===== config.mk =====
export PLATFORM = ihp-sg13g2
export DESIGN_NAME = reg_seq
export DESIGN_NICKNAME = d
export VERILOG_FILES = /design/src/rtl/reg_seq_pkg.sv /design/src/rtl/reg_model.sv /design/src/rtl/reg_seq.sv
export SDC_FILE = /design/constraint.sdc
export NUM_CORES = 1
export LEC_CHECK = 0
export BUFFER_PORTS_ARGS = -buffer_cell sg13g2_buf_4
export CAP_MARGIN = 25
export CORE_ASPECT_RATIO = 1.5
export CORE_MARGIN = 20
export CORE_UTILIZATION = 50
export CTS_BUF_LIST = sg13g2_buf_4
export CTS_CLUSTER_SIZE = 7
export DETAILED_ROUTE_END_ITERATION = 12
export PLACE_DENSITY_LB_ADDON = 0.1
export SKIP_CTS_REPAIR_TIMING = 1
export SLEW_MARGIN = 30
export SYNTH_ARGS = -nofsm -noshare
export SYNTH_HDL_FRONTEND = slang
export SYNTH_SLANG_ARGS = --single-unit

===== constraint.sdc =====
create_clock -name clk -period 2 [get_ports clk]
set_input_delay 0.2 -clock clk [delete_from_list [all_inputs] [get_ports clk]]
set_output_delay 0.2 -clock clk [all_outputs]
set_load 0.01 [all_outputs]

===== src/rtl/reg_seq_pkg.sv =====
// Shared definitions for the register sequencer: widths, op encodings,
// FSM states and the op-to-strobe decode.
package reg_seq_pkg;

  localparam int DATA_W = 4;
  localparam int CNT_W  = 4;
  localparam int ERR_W  = 8;

  typedef enum logic [2:0] {
    OP_NOP  = 3'd0,
    OP_CLR  = 3'd1,
    OP_LOAD = 3'd2,
    OP_INC  = 3'd3,
    OP_DEC  = 3'd4,
    OP_SHR  = 3'd5,
    OP_SHL  = 3'd6,
    OP_RSV  = 3'd7
  } op_e;

  typedef enum logic [1:0] {
    ST_IDLE  = 2'd0,
    ST_ISSUE = 2'd1,
    ST_DRAIN = 2'd2
  } state_e;

  typedef struct packed {
    logic cl;
    logic ld;
    logic inc;
    logic dec;
    logic sr;
    logic sl;
  } strobe_t;

  // NOP and the reserved code decode to no strobe at all.
  function automatic strobe_t op_strobe(op_e op);
    strobe_t s;
    s = '0;
    case (op)
      OP_CLR:  s.cl  = 1'b1;
      OP_LOAD: s.ld  = 1'b1;
      OP_INC:  s.inc = 1'b1;
      OP_DEC:  s.dec = 1'b1;
      OP_SHR:  s.sr  = 1'b1;
      OP_SHL:  s.sl  = 1'b1;
      default: s     = '0;
    endcase
    return s;
  endfunction

endpackage


===== src/rtl/reg_model.sv =====
// Combinational next-value model of the driven 4-bit register for one
// strobe of the given op; sin_i is the serial-in bit used by the shifts.
module reg_model
  import reg_seq_pkg::*;
(
  input  logic [2:0]        op_i,
  input  logic [DATA_W-1:0] exp_i,
  input  logic [DATA_W-1:0] data_i,
  input  logic              sin_i,
  output logic [DATA_W-1:0] next_o
);

  always_comb begin
    next_o = exp_i;
    case (op_e'(op_i))
      OP_CLR:  next_o = '0;
      OP_LOAD: next_o = data_i;
      OP_INC:  next_o = exp_i + DATA_W'(1);
      OP_DEC:  next_o = exp_i - DATA_W'(1);
      OP_SHR:  next_o = {sin_i, exp_i[DATA_W-1:1]};
      OP_SHL:  next_o = {exp_i[DATA_W-2:0], sin_i};
      default: next_o = exp_i;
    endcase
  end

endmodule


===== src/rtl/reg_seq.sv =====
// Command sequencer that drives control strobes of an external 4-bit
// register, tracks its expected value and checks the read-back.
//
// Handshake: a command transfers on a rising edge where cmd_valid and
// cmd_ready are both high; cmd_ready is high only in IDLE, and cmd_* are
// don't-care at every other edge.
module reg_seq
  import reg_seq_pkg::*;
(
  input  logic              clk,
  input  logic              rst_n,
  input  logic              cmd_valid,
  output logic              cmd_ready,
  input  logic [2:0]        cmd_op,
  input  logic [DATA_W-1:0] cmd_data,
  input  logic [CNT_W-1:0]  cmd_cnt,
  input  logic [DATA_W-1:0] reg_out,
  output logic              cl,
  output logic              ld,
  output logic              inc,
  output logic              dec,
  output logic              sr,
  output logic              sl,
  output logic [DATA_W-1:0] in,
  output logic              ir,
  output logic              il,
  output logic              busy,
  output logic [DATA_W-1:0] exp_out,
  output logic              mismatch,
  output logic [ERR_W-1:0]  err_cnt,
  output logic [1:0]        dbg_state
);

  state_e             state_q, state_d;
  op_e                op_q, op_d;
  logic [DATA_W-1:0]  data_q, data_d;
  logic [CNT_W-1:0]   cnt_q, cnt_d;
  strobe_t            strb_q, strb_d;
  logic [DATA_W-1:0]  in_q, in_d;
  logic               ir_q, ir_d;
  logic               il_q, il_d;
  logic [DATA_W-1:0]  exp_q, exp_d;
  logic               cmp_valid_q, cmp_valid_d;
  logic               mis_q, mis_d;
  logic [ERR_W-1:0]   err_q, err_d;

  logic               issue_en;
  op_e                issue_op;
  logic [DATA_W-1:0]  issue_data;
  logic [DATA_W-1:0]  model_next;

  reg_model u_model (
    .op_i   (op_q),
    .exp_i  (exp_q),
    .data_i (data_q),
    .sin_i  (data_q[0]),
    .next_o (model_next)
  );

  always_comb begin
    state_d     = state_q;
    op_d        = op_q;
    data_d      = data_q;
    cnt_d       = cnt_q;
    exp_d       = exp_q;
    cmp_valid_d = (state_q == ST_ISSUE);
    mis_d       = mis_q;
    err_d       = err_q;
    issue_en    = 1'b0;
    issue_op    = op_q;
    issue_data  = data_q;

    case (state_q)
      ST_IDLE: begin
        if (cmd_valid) begin
          op_d       = op_e'(cmd_op);
          data_d     = cmd_data;
          cnt_d      = (cmd_cnt == '0) ? CNT_W'(1) : cmd_cnt;
          state_d    = ST_ISSUE;
          issue_en   = 1'b1;
          issue_op   = op_e'(cmd_op);
          issue_data = cmd_data;
        end
      end
      ST_ISSUE: begin
        // The register samples this cycle's strobe on the same edge.
        exp_d = model_next;
        cnt_d = cnt_q - CNT_W'(1);
        if (cnt_q <= CNT_W'(1)) begin
          state_d = ST_DRAIN;
        end else begin
          issue_en = 1'b1;
        end
      end
      ST_DRAIN: state_d = ST_IDLE;
      default:  state_d = ST_IDLE;
    endcase

    // Strobes are decoded one cycle ahead so they leave flops directly.
    strb_d = '0;
    in_d   = '0;
    ir_d   = 1'b0;
    il_d   = 1'b0;
    if (issue_en) begin
      strb_d = op_strobe(issue_op);
      in_d   = (issue_op == OP_LOAD) ? issue_data : '0;
      ir_d   = (issue_op == OP_SHR) && issue_data[0];
      il_d   = (issue_op == OP_SHL) && issue_data[0];
    end

    if (cmp_valid_q && (reg_out != exp_q)) begin
      mis_d = 1'b1;
      if (err_q != '1) err_d = err_q + ERR_W'(1);
    end
  end

  always_ff @(posedge clk or negedge rst_n) begin
    if (!rst_n) begin
      state_q     <= ST_IDLE;
      op_q        <= OP_NOP;
      data_q      <= '0;
      cnt_q       <= '0;
      strb_q      <= '0;
      in_q        <= '0;
      ir_q        <= 1'b0;
      il_q        <= 1'b0;
      exp_q       <= '0;
      cmp_valid_q <= 1'b0;
      mis_q       <= 1'b0;
      err_q       <= '0;
    end else begin
      state_q     <= state_d;
      op_q        <= op_d;
      data_q      <= data_d;
      cnt_q       <= cnt_d;
      strb_q      <= strb_d;
      in_q        <= in_d;
      ir_q        <= ir_d;
      il_q        <= il_d;
      exp_q       <= exp_d;
      cmp_valid_q <= cmp_valid_d;
      mis_q       <= mis_d;
      err_q       <= err_d;
    end
  end

  assign cmd_ready = (state_q == ST_IDLE);
  assign busy      = (state_q != ST_IDLE);
  assign cl        = strb_q.cl;
  assign ld        = strb_q.ld;
  assign inc       = strb_q.inc;
  assign dec       = strb_q.dec;
  assign sr        = strb_q.sr;
  assign sl        = strb_q.sl;
  assign in        = in_q;
  assign ir        = ir_q;
  assign il        = il_q;
  assign exp_out   = exp_q;
  assign mismatch  = mis_q;
  assign err_cnt   = err_q;
  assign dbg_state = state_q;

endmodule


==> results.py, run 1 <==
metrics = {
    "critical_path": {
        "cp_cell_sequence": "nor2_2, and2_1, mux2_2, nand4_1, nor2b_1",
        "reg2reg_depth": 5,
        "critPathKind": "reg -> reg",
        "cp.required_ps": 2090,
        "max_stage_delay_ps": 250,
        "r2r_slack_ps": 700,
        "slowest_stage": "nand4_1",
        "reg2reg_from": "dbg_state[1]",
        "crit_arrival_ps": 1390,
        "cp-start-kind": "flip-flop",
        "crit_fanout": 8,
        "cp-end-kind": "flip-flop",
        "rr_endpoint": "in[3]",
    },
    "sta": {
        "finalMaxSlewViolations": 0,
        "worst_hold_slack_ps": 172,
        "finalCritPeriodShare": 0.650,
        "max_slew_margin": 0.891,
        "skew_ps": 4.58,
        "hold_violations": 0,
        "worstMarginPinSlew_ps": 274,
        "rsz0062_at_grt": "no",
        "max_freq_mhz": 770,
        "fanout_violations": 0,
        "fin_crit_ps": 1300,
        "final.setup.tns_ps": 0,
        "setup_viol": 0,
    },
    "clock_network": {
        "clock_path_buffers": 2,
        "cts_sinks": 39,
        "cts_root_buf": "buf_4",
        "cts_buffers": 9,
        "htreeDepth": 3,
        "clock_latency_ps": 220,
        "cts_tree": "done",
        "clk_pin_slew_ps": 40,
    },
    "die": {
        "die_y_um": 142,
        "die-width_um": 108,
        "tap_cells": 0,
        "die_area_um2": 15300,
        "rows": 26,
        "start_util": 0.522,
        "ios": 47,
        "core_um2": 6600,
    },
    "final_layout": {
        "final_layout_size_suffix_gt1_frac": 0.229,
        "most-common-layout-cells": "buf_4, dfrbpq_1, inv_1",
        "layout.cells.non_filler": 249,
        "area_delta_synth_final_pct": 23.0,
        "antenna_cells": 0,
        "utilization": 0.642,
        "nFillCells": 324,
        "final_area_um2": 4240,
        "nets": 268,
        "final_common_cell": "buf_4",
    },
    "place": {
        "portBuffers": 46,
        "dp.cells": 239,
        "placed_cell_area_um2": 4100,
        "dp_hpwl_mm": 5.18,
        "place_congestion": 0.529,
    },
    "yosys": {
        "postSynthCellCount": 190,
        "yosysTopAreaCell": "dfrbpq_1",
        "synth.area.top_cells": "dfrbpq_1, mux2_1, o21ai_1",
        "yosysTopAreaCellShare": 0.555,
        "synth_nets": 208,
        "synth.avg_cell_area_um2": 18.1,
        "synth-warning-count": 1,
        "synthFlopType": "dfrbpq_1",
        "synth_cell_type_count": 27,
        "synth_area_um2": 3450,
        "ys_seq_area_frac": 0.555,
        "synth_seq_cells": 39,
    },
    "run_status": {
        "status": "finished, final reports clean",
    },
    "global_route": {
        "overflow": 0,
        "grt_pass1_wl_mm": 9.91,
        "grt_pass1_vias": 1453,
        "antenna_found_initial": 0,
        "grt_max_degree": 9,
        "grt_usage": 0.0629,
    },
    "route": {
        "wl_per_cell_um": 25.8,
        "vias": 1519,
        "drc_errors": 0,
        "firstDrtPassIters": 4,
        "routed_via_density": 6.10,
        "drt_iter0_drc": 133,
        "wirelength_mm": 6.44,
        "drtAntennaViolNets": 0,
    },
    "power": {
        "power.density_nw_per_um2": 738,
        "leakage_nw": 178,
        "peakVddDrop_mv": 10.8,
    },
    "min_path": {
        "hp-class": "in -> async",
    },
    "run": {
        "drv_cap": 0,
    },
}
## cell usage after synthesis (all sizes together) (4+ instances only)
cell / n
dfrbpq: 39
and3: 4
nor2b: 10
nor3: 6
nand2b: 5
nand4: 5
inv: 12
o21ai: 12
a21oi: 11
nand3: 10
mux2: 10
nor2: 12
a22oi: 5
xnor2: 7
and2: 10
buf: 9
nand2: 11
## how the worst max path moves through the flow
stage	depth (start not counted)	endpoint	from
final	5	in[3]	dbg_state[1]
after global placement	5	in[3]	dbg_state[1]
after detailed placement	5	in[3]	dbg_state[1]
after CTS	5	in[3]	dbg_state[1]
after floorplan	7	in[0]	dbg_state[0]
after global routing	5	in[1]	dbg_state[1]
## area by class of cell
class	instances	area, um2	share of cell area
clock inverter	1	5.44	0.00128
timing repair buffer	58	755	0.178
inverter	12	65.3	0.0154
multi-input combinational	130	1370	0.324
sequential	39	1910	0.451
clock buffer	9	131	0.0308
## layer usage
layer | wire length [um] | share of wire | GRT usage
Metal2 | 3870 | 0.60 | 0.185
Metal3 | 2400 | 0.37 | 0.0790
Metal4 | 174 | 0.027 | 0
Metal5 | 0 | 0 | 0
## logic make-up after synthesis
| family | after synthesis | synth area share |
|---|---|---|
| and+or+nand+nor | 80 | 0.211 |
| DFF | 39 | 0.555 |
| AOI/OAI and AO/OA | 31 | 0.0889 |
| buffers and inverters | 21 | 0.0474 |
| muxes | 11 | 0.0642 |
| xor gates and xnor gates | 8 | 0.0337 |
## registers in the layout, summed over array words and instances, names as in the netlist, 2 cells and up
register,count
err_cnt,8
cnt_q,4
data_q,4
exp_out,4
in,4
op_q,3
dbg_state,2
## through the flow
step / worst slack [ps] / power (mW)
final: 701 / 3.13
after global routing: 586 / 3.31
after CTS: 686 / 3.15
after detailed placement: 699 / 2.81
after global placement: 764 / 2.78
after floorplan: 868 / 2.37
## where the power goes
group	internal (mW)	total (mW)	switching [mW]
Sequential	1.49	1.66	0.170
Combinational	0.574	1.14	0.562
Clock	0.166	0.331	0.165
Total	2.23	3.13	0.897
## critical path, delay by kind of cell, from the launching register on
family / cells / cell delay, ps
muxes: 1 / 190
DFF: 1 / 230
and+or+nand+nor: 4 / 730
(Power assumes the default switching activity.)
==> run 2: changes to the inputs <==
- clock period: 2 -> 1.25 ns (I/O delays scaled with it)
==> run 2 against run 1 <==
Against the previous run: sequential share of layout area fell by 0.50 points; highest routed layer unchanged; hold slack got worse by 64 ps; setup slack got worse by 560 ps; critical path type unchanged; maximum frequency is 17% higher.
==> results.py, run 2 (synthesis gave the netlist of run 1 again) <==
metrics = {
    "run_status": {
        "status": "finished, final reports clean",
    },
    "die": {
        "die_area_um2": 15300,
        "rows": 26,
        "ios": 47,
        "core_um2": 6600,
        "die_y_um": 142,
        "tap_cells": 0,
        "start_util": 0.522,
        "die-width_um": 108,
    },
    "final_layout": {
        "nets": 273,
        "area_delta_synth_final_pct": 24.4,
        "final_common_cell": "buf_4",
        "largest_register_ffs": 8,
        "nFillCells": 315,
        "antenna_cells": 0,
        "utilization": 0.649,
        "multi_input_area_um2": 1370,
        "layout.cells.non_filler": 254,
        "regArea_um2": 1910,
        "most-common-layout-cells": "buf_4, dfrbpq_1, buf_1",
        "final_layout_size_suffix_gt1_frac": 0.236,
    },
    "clock_network": {
        "htreeDepth": 3,
        "cts_root_buf": "buf_4",
        "clock_latency_ps": 220,
        "cts_tree": "done",
        "clock_path_buffers": 2,
        "clk_pin_slew_ps": 40,
        "cts_buffers": 9,
        "cts_sinks": 39,
    },
    "place": {
        "detailedPlace.worstSlack_ps": 73.7,
        "place_congestion": 0.537,
        "portBuffers": 46,
        "dp_hpwl_mm": 5.33,
        "dp.cells": 243,
    },
    "critical_path": {
        "cp.required_ps": 1350,
        "r2r_slack_ps": 140,
        "cp.depth": 6,
        "cp_cell_sequence": "nor2_2, nand2_1, a21oi_1, nand4_1, buf_4, nor2b_1",
        "cpLargestDelayFamily": "simple AND/OR/NAND/NOR gates",
        "critPathKind": "reg -> reg",
        "slowest_stage": "dfrbpq_1",
        "cp-start-kind": "flip-flop",
        "max_stage_delay_ps": 230,
        "cp-end-kind": "flip-flop",
        "cp_num_buf_inv": 1,
        "reg2reg_depth": 6,
        "crit_fanout": 6,
        "crit_arrival_ps": 1210,
    },
    "route": {
        "vias": 1544,
        "routed_via_density": 6.08,
        "wirelength_mm": 6.65,
        "wl_per_cell_um": 26.2,
        "firstDrtPassIters": 6,
        "drtAntennaViolNets": 0,
        "drc_errors": 0,
        "drt_iter0_drc": 128,
    },
    "power": {
        "fin_total_pwr_mw": 5.07,
        "peakVddDrop_mv": 14.4,
        "power.density_nw_per_um2": 1180,
        "leakage_nw": 177,
    },
    "sta": {
        "max_slew_margin": 0.886,
        "fanout_violations": 0,
        "final.setup.tns_ps": 0,
        "skew_ps": 4.34,
        "hold_violations": 0,
        "finalMaxSlewViolations": 0,
        "fin_crit_ps": 1110,
        "worstMarginPinSlew_ps": 286,
        "rsz0062_at_grt": "no",
        "setup_viol": 0,
        "max_freq_mhz": 901,
        "setup_slack_ps": 140,
        "finalCritPeriodShare": 0.888,
    },
    "global_route": {
        "grt_usage": 0.0659,
        "grt_pass1_vias": 1565,
        "grt_max_degree": 9,
        "antenna_found_initial": 0,
        "overflow": 0,
        "grt_pass1_wl_mm": 10.4,
    },
    "min_path": {
        "hp-class": "in -> async",
    },
    "run": {
        "drv_cap": 0,
    },
}
==> run 2: worst register-to-register path, stage delays in order (launching register included) <==
cell and delay (ps):
dfrbpq_1 230, nor2_2 130, nand2_1 120, a21oi_1 180
nand4_1 140, buf_4 110, nor2b_1 60
==> run 2: stage by stage <==
| step | instance area (um2) | hold WS, ps |
|---|---|---|
| finish | 4290 | 107 |
| global route | 4290 | 78.6 |
| CTS | 4270 | 97.7 |
| detailed placement | 4140 | 292 |
| global placement | 4140 | 288 |
| floorplan | 3450 | 222 |
==> run 2: routing by layer <==
metal   wire length (um)  track usage  part of all wire  up-vias
Metal1                 -            -                 -      815
Metal2              3910        0.184              0.59      668
Metal3              2370       0.0851              0.36       61
Metal4               375      0.00601             0.056        0
Metal5                 0            0                 0        -
==> run 2: cell type report <==
class,count,area share
Multi-Input combinational cell,130,0.320
Clock inverter,1,0.00127
Sequential cell,39,0.446
Clock buffer,9,0.0305
Inverter,12,0.0152
Timing Repair Buffer,63,0.187
==> run 2: where the power goes <==
part / internal [mW] / switching, mW / total (mW)
Combinational: 0.959 / 0.929 / 1.89
Sequential: 2.38 / 0.269 / 2.65
Clock: 0.266 / 0.269 / 0.535
==> run 2: path summary, 6_finish.rpt <==
kind,from,endpoint
setup / recovery,dbg_state[1],in[1]
hold / removal,rst_n,cl
setup reg to reg,dbg_state[1],in[1]
hold reg to reg,err_cnt[3],err_cnt[3]
max in group asynchronous,rst_n,data_q[2]
min in group clk,cmd_data[1],data_q[1]
